==> src/rtl/apb_pkg.sv <==
`default_nettype none
// ============================================================================
// Module      : apb_pkg
// Description : Shared types and helpers for the APB completer memory.
// Revision    : 1.0 - initial release
// ============================================================================
package apb_pkg;

    // Completer phase tracking: IDLE waits for SETUP, ACCESS serves the beat.
    typedef enum logic [0:0] {
        IDLE   = 1'b0,
        ACCESS = 1'b1
    } apb_slv_state_e;

    // Byte-to-word shift for 16-bit words (2-byte stride).
    localparam int APB_WORD_SHIFT = 1;

    // Flags a misaligned byte address or any address bit above the word index.
    // The caller zero-extends its address to 64 bits.
    function automatic logic addr_err(input logic [63:0] addr, input int idx_bits);
        return addr[0] | (|(addr >> (APB_WORD_SHIFT + idx_bits)));
    endfunction

endpackage
`default_nettype wire

==> src/rtl/apb_slave_regfile.sv <==
`default_nettype none
// ============================================================================
// Module      : apb_slave_regfile
// Description : MEM_DEPTH x DATA_WIDTH register memory, one synchronous write
//               port, one combinational read port, async clear to zero.
// Revision    : 1.0 - initial release
// ============================================================================
module apb_slave_regfile #(
    parameter int DATA_WIDTH = 16,
    parameter int MEM_DEPTH  = 64
) (
    input  logic                         i_pclk,
    input  logic                         i_prst_n,
    input  logic                         i_wr_en,
    input  logic [$clog2(MEM_DEPTH)-1:0] i_wr_idx,
    input  logic [DATA_WIDTH-1:0]        i_wr_data,
    input  logic [$clog2(MEM_DEPTH)-1:0] i_rd_idx,
    output logic [DATA_WIDTH-1:0]        o_rd_data
);

    logic [DATA_WIDTH-1:0] r_mem [MEM_DEPTH];

    // Word storage: cleared on reset, written one word per cycle.
    always_ff @(posedge i_pclk or negedge i_prst_n) begin
        if (!i_prst_n) begin
            for (int i = 0; i < MEM_DEPTH; i++) begin
                r_mem[i] <= '0;
            end
        end else if (i_wr_en) begin
            r_mem[i_wr_idx] <= i_wr_data;
        end
    end

    assign o_rd_data = r_mem[i_rd_idx];

endmodule
`default_nettype wire

==> src/rtl/apb_slave_mem.sv <==
`default_nettype none
// ============================================================================
// Module      : apb_slave_mem
// Description : APB completer with programmable wait states, address error
//               reporting and master protocol-violation detection.
// Revision    : 1.0 - initial release
// ============================================================================
module apb_slave_mem
    import apb_pkg::*;
#(
    parameter int DATA_WIDTH = 16,
    parameter int ADDR_WIDTH = 32,
    parameter int MEM_DEPTH  = 64,
    parameter int MAX_WAIT   = 15
) (
    input  logic                           i_pclk,
    input  logic                           i_prst_n,
    input  logic                           i_psel,
    input  logic                           i_pen,
    input  logic                           i_pwrite,
    input  logic [ADDR_WIDTH-1:0]          i_paddr,
    input  logic [DATA_WIDTH-1:0]          i_pwr_data,
    input  logic [$clog2(MAX_WAIT+1)-1:0]  i_wait_cfg,
    output logic                           o_pready,
    output logic [DATA_WIDTH-1:0]          o_prdata,
    output logic                           o_pslver,
    output logic                           o_viol
);

    localparam int c_IDX_BITS  = $clog2(MEM_DEPTH);
    localparam int c_WAIT_BITS = $clog2(MAX_WAIT + 1);

    apb_slv_state_e          r_state;
    logic [c_WAIT_BITS-1:0]  r_wait_cnt;
    logic [c_IDX_BITS-1:0]   r_idx;
    logic                    r_err;
    logic                    r_write;
    logic [DATA_WIDTH-1:0]   r_wdata;
    logic [DATA_WIDTH-1:0]   r_prdata;
    logic                    r_viol;
    // Previous-cycle samples of the address/control/data inputs, so a change
    // during ACCESS is reported once rather than on every cycle it persists.
    logic [ADDR_WIDTH-1:0]   r_addr_q;
    logic                    r_write_q;
    logic [DATA_WIDTH-1:0]   r_wdata_q;

    logic [c_IDX_BITS-1:0]   w_idx;
    logic                    w_err;
    logic [c_WAIT_BITS:0]    w_wait_ext;
    logic [c_WAIT_BITS-1:0]  w_wait_load;
    logic                    w_in_changed;
    logic                    w_ready;
    logic                    w_wr_en;
    logic [DATA_WIDTH-1:0]   w_rd_data;

    assign w_idx        = i_paddr[APB_WORD_SHIFT +: c_IDX_BITS];
    assign w_err        = addr_err(64'(i_paddr), c_IDX_BITS);
    // Widened by one bit so the saturation compare stays meaningful even when
    // MAX_WAIT fills the configuration field.
    assign w_wait_ext   = {1'b0, i_wait_cfg};
    assign w_wait_load  = (w_wait_ext > (c_WAIT_BITS+1)'(MAX_WAIT)) ?
                          c_WAIT_BITS'(MAX_WAIT) : i_wait_cfg;
    assign w_in_changed = (i_paddr != r_addr_q) | (i_pwrite != r_write_q) |
                          (i_pwr_data != r_wdata_q);
    // Ready is decoded purely from flops so there is no input-to-output path.
    assign w_ready      = (r_state == ACCESS) && (r_wait_cnt == '0);
    assign w_wr_en      = w_ready && i_psel && i_pen && r_write && !r_err;

    apb_slave_regfile #(
        .DATA_WIDTH (DATA_WIDTH),
        .MEM_DEPTH  (MEM_DEPTH)
    ) u_regfile (
        .i_pclk    (i_pclk),
        .i_prst_n  (i_prst_n),
        .i_wr_en   (w_wr_en),
        .i_wr_idx  (r_idx),
        .i_wr_data (r_wdata),
        .i_rd_idx  (w_idx),
        .o_rd_data (w_rd_data)
    );

    // Transfer FSM: SETUP capture, wait-state countdown, completion, violations.
    always_ff @(posedge i_pclk or negedge i_prst_n) begin
        if (!i_prst_n) begin
            r_state    <= IDLE;
            r_wait_cnt <= '0;
            r_idx      <= '0;
            r_err      <= 1'b0;
            r_write    <= 1'b0;
            r_wdata    <= '0;
            r_prdata   <= '0;
            r_viol     <= 1'b0;
            r_addr_q   <= '0;
            r_write_q  <= 1'b0;
            r_wdata_q  <= '0;
        end else begin
            r_viol    <= 1'b0;
            r_addr_q  <= i_paddr;
            r_write_q <= i_pwrite;
            r_wdata_q <= i_pwr_data;
            case (r_state)
                IDLE: begin
                    if (i_psel && !i_pen) begin
                        r_idx      <= w_idx;
                        r_err      <= w_err;
                        r_write    <= i_pwrite;
                        r_wdata    <= i_pwr_data;
                        r_wait_cnt <= w_wait_load;
                        r_state    <= ACCESS;
                        // Read data is fetched at SETUP and held until the
                        // next read SETUP.
                        if (!i_pwrite) begin
                            r_prdata <= w_err ? '0 : w_rd_data;
                        end
                    end else if (i_psel && i_pen) begin
                        // ENABLE without a preceding SETUP.
                        r_viol <= 1'b1;
                    end
                end
                ACCESS: begin
                    if (!i_psel) begin
                        // Master abandoned the transfer: abort, nothing written.
                        r_viol  <= 1'b1;
                        r_state <= IDLE;
                    end else begin
                        if (w_in_changed) begin
                            r_viol <= 1'b1;
                        end
                        if (i_pen) begin
                            if (r_wait_cnt != '0) begin
                                r_wait_cnt <= r_wait_cnt - 1'b1;
                            end else begin
                                r_state <= IDLE;
                            end
                        end
                    end
                end
                default: r_state <= IDLE;
            endcase
        end
    end

    assign o_pready = w_ready;
    assign o_pslver = w_ready && r_err;
    assign o_prdata = r_prdata;
    assign o_viol   = r_viol;

endmodule
`default_nettype wire

==> config.mk <==
export PLATFORM = ihp-sg13g2
export DESIGN_NAME = apb_slave_mem
export DESIGN_NICKNAME = d
export VERILOG_FILES = /design/src/rtl/apb_pkg.sv /design/src/rtl/apb_slave_regfile.sv /design/src/rtl/apb_slave_mem.sv
export SDC_FILE = /design/constraint.sdc
export NUM_CORES = 2
export LEC_CHECK = 0
export ABC_AREA = 1
export BUFFER_PORTS_ARGS = -buffer_cell sg13g2_buf_1
export CAP_MARGIN = 20
export CORE_ASPECT_RATIO = 0.75
export CORE_MARGIN = 20
export CORE_UTILIZATION = 25
export DETAILED_ROUTE_END_ITERATION = 12
export GPL_TIMING_DRIVEN = 0
export HOLD_SLACK_MARGIN = 0.15
export SLEW_MARGIN = 30
export SYNTH_ARGS = -nofsm -noshare
export SYNTH_HDL_FRONTEND = slang
export SYNTH_SLANG_ARGS = --single-unit
==> constraint.sdc <==
create_clock -name i_pclk -period 1.97 [get_ports i_pclk]
set_input_delay 0.394 -clock i_pclk [delete_from_list [all_inputs] [get_ports i_pclk]]
set_output_delay 0.394 -clock i_pclk [all_outputs]
set_load 0.03 [all_outputs]
==> impl_metrics.toml <==
[status]
outcome = "complete, but fails checks"
violations = "fanout limit, setup timing"

[synth]
ys_warn_count = 1
synthDistinctLibCells = 30
synth_nets = 6486
synthesis.area_um2 = 107000
ys_ff_latch = 1119
synthCells = 6429
synth-seq-area-share = 0.512
syn_area_per_cell_um2 = 16.7

[floorplan]
start_util = 0.252
die_x_um = 796
coreArea_um2 = 426000
row_count = 149
io_pins = 76
die_h_um = 607
dieArea_um2 = 483000
tap_cells = 0

[timing]
setup_slack_ps = -353
slew_viol_final = 0
max_freq_mhz = 430
period_share = 1.18
min_period_ps = 2320
clock-skew-final_ps = 30.3
holdWs_ps = 285
slew_headroom = 0.718
worst_pin_slew_ps = 708
hold_viol = 0
finalSetupViolations = 350
tns_ps = -14040
drv_fanout = 1

[layout]
area_growth_pct = 17.5
final_cell_area_um2 = 126000
final_cells = 7495
fin_util = 0.296
finalNetCount = 7537
num-fill-cells = 27700
drive_gt1_frac = 0.211

[drt]
drt_wl_total_mm = 474
drcViolationCount = 0
drt_iter0_markers = 8555
antenna_left = 0
avgViaCountPerCell = 7.91
num_vias = 59300
wl_per_cell_um = 63.2
dr.pass1.iters = 8

[power_and_ir_drop]
p_leak_uw = 19.6
powerDensity_nw_per_um2 = 485
ir_drop_v = 0.0237

[setup_path]
reg2reg_from = "r_wdata[3]"
start_kind = "input pin"
critical_path_class = "input pin to register"
path_max_fanout = 8
endpoint_kind = "register"
cp.arrival_ps = 2630
cp.required_ps = 2280
cp-startpoint = "i_paddr[3]"

[global_route]
grt_usage = 0.121
grt_max_degree = 17
grt_overflow_total = 0
grt_antenna_before_repair = 1
grt_pass1_vias = 54400
grt_pass1_wl_mm = 603

[worst_hold_path]
hp-class = "register to register"
holdCritStartpoint = "u_regfile.r_mem[799]"

[placed_design]
routabilityCongestion = 0.681
port_buffers = 75
dp_cells = 7225
placed_area_um2 = 113000
post-dp-hpwl_mm = 375

[clock_network]
clock_latency_ps = 460
cts.htree.levels = 5
cts-root-buf = "buf_16"
cts_sinks = 1119
clk_pin_slew_ps = 30
cts_tree = "done"
cts-buffers-inserted = 189
clockBufferDepth = 4

[flow_run]
max_cap_violations = 0
[Yosys cell counts]
master    instances  area [µm²]
nand2_1        1225        8890
o21ai_1        1160       10500
dfrbpq_1       1119       54800
nand3_1         678        6150
nand2_2         529        5760
inv_1           313        1700
nand2b_1        296        2690
buf_8           178        4200
a21oi_1         170        1540
buf_1           144        1050
nor2_1          128         929
buf_2           124        1120
buf_16           97        4400
buf_4            87        1260
nand3b_1         80        1020
nor3_1           20         181
nand4_1          16         174
a22oi_1          13         141
nor2b_1          10        90.7
nor4_1            8        87.1
xnor2_1           6        87.1
and2_2            5        54.4
inv_2             5        36.3
a221oi_1          4        58.1
and2_1            4        36.3
xor2_1            4        58.1
nor2b_2           2        25.4
nor4_2            2        43.5
a21o_1            1        12.7
inv_4             1        10.9
[final timing paths]
path | end | slack (ps) | cells after the start
max in group asynchronous | u_regfile.r_mem[672] | -80 | 7
worst min-delay path | u_regfile.r_mem[799] | 280 | 2
worst min register to register | u_regfile.r_mem[799] | 280 | 2
worst max-delay path | o_prdata[2] | -350 | 15
min in group asynchronous | u_regfile.r_mem[860] | 900 | 3
worst max register to register | u_regfile.r_mem[547] | -90 | 6
[cells by family (layout without fill, tap and decap cells)]
group | after synthesis | in the layout | share of synthesized area
flip-flops | 1119 | 1119 | 0.512
AND/OR/NAND/NOR | 3003 | 3003 | 0.244
buffers and inverters | 949 | 2011 | 0.129
other | 0 | 4 | 0
AO/OA/AOI/OAI | 1348 | 1348 | 0.115
XOR/XNOR | 10 | 10 | 0.00135
[registers in the layout, indices dropped and copies added, names as in the netlist]
name	flops
u_regfile.r_mem	1024
r_state	1
r_wait_cnt	4
r_wdata_q	16
r_err	1
r_write	1
r_addr_q	32
o_prdata	16
o_viol	1
r_write_q	1
r_idx	6
r_wdata	16
[worst max-delay path: stages]
cell and delay [ps]:
buf_2 90, buf_8 100, buf_8 90, buf_4 90, buf_2 140, buf_1 350, nand2b_1 110, nand3b_1 220
nand3_1 80, nand3_1 330, nand3_1 170, nand2_1 90, nand2_1 40, nand3_1 260, nand2_1 70
[layout make-up]
| cell class | instances | area (µm²) | share of cell area |
|---|---|---|---|
| clock buffers | 201 | 9120 | 0.0724 |
| repair buffers | 860 | 9140 | 0.0726 |
| diodes | 4 | 21.8 | 0.000173 |
| flip-flops and latches | 1119 | 54800 | 0.435 |
| clock inverters | 1 | 5.44 | 0.0000432 |
| inverters | 319 | 1760 | 0.0140 |
| multi-input cells | 4361 | 38600 | 0.306 |
| plain buffers | 630 | 12500 | 0.0991 |
[placed cells by master, fill, tap and decap left out, drive strengths merged, types with 10 or more instances in the layout]
cell,Yosys,routed
nand4,16,16
nor2,128,128
nand3,678,678
buf,630,1635
a22oi,13,13
o21ai,1160,1160
nand2,1754,1754
nor4,10,10
nor3,20,20
dfrbpq,1119,1119
dlygate4sd3,0,56
nand2b,296,296
a21oi,170,170
inv,319,320
nand3b,80,80
nor2b,12,12
[stage by stage]
step	setup WS [ps]	power (µW)
after global placement	-25620	38300
after floorplan	535	33400
after CTS	0.240	59900
after global routing	-14.1	61200
final	-353	61000
after detailed placement	-1890	37700
[power breakdown]
part	internal (µW)	switching, µW
Sequential	31000	71.1
Clock	14900	7790
Combinational	1390	5940
[what timing repair did]
action,CTS,global route
hold buffers,55,1
hold endpoints to repair,72,1
gates resized for setup,355,309
endpoints found under the setup margin,740,701
setup buffers,1,7
pin swaps,45,64
[routing by layer]
metal	up-vias	wire [µm]	track usage
Metal3	5943	211000	0.207
Metal4	1766	67400	0.0334
Metal5	-	45900	0.0334
Metal2	27500	150000	0.209
Metal1	24100	-	-
(Power assumes the default switching activity.)
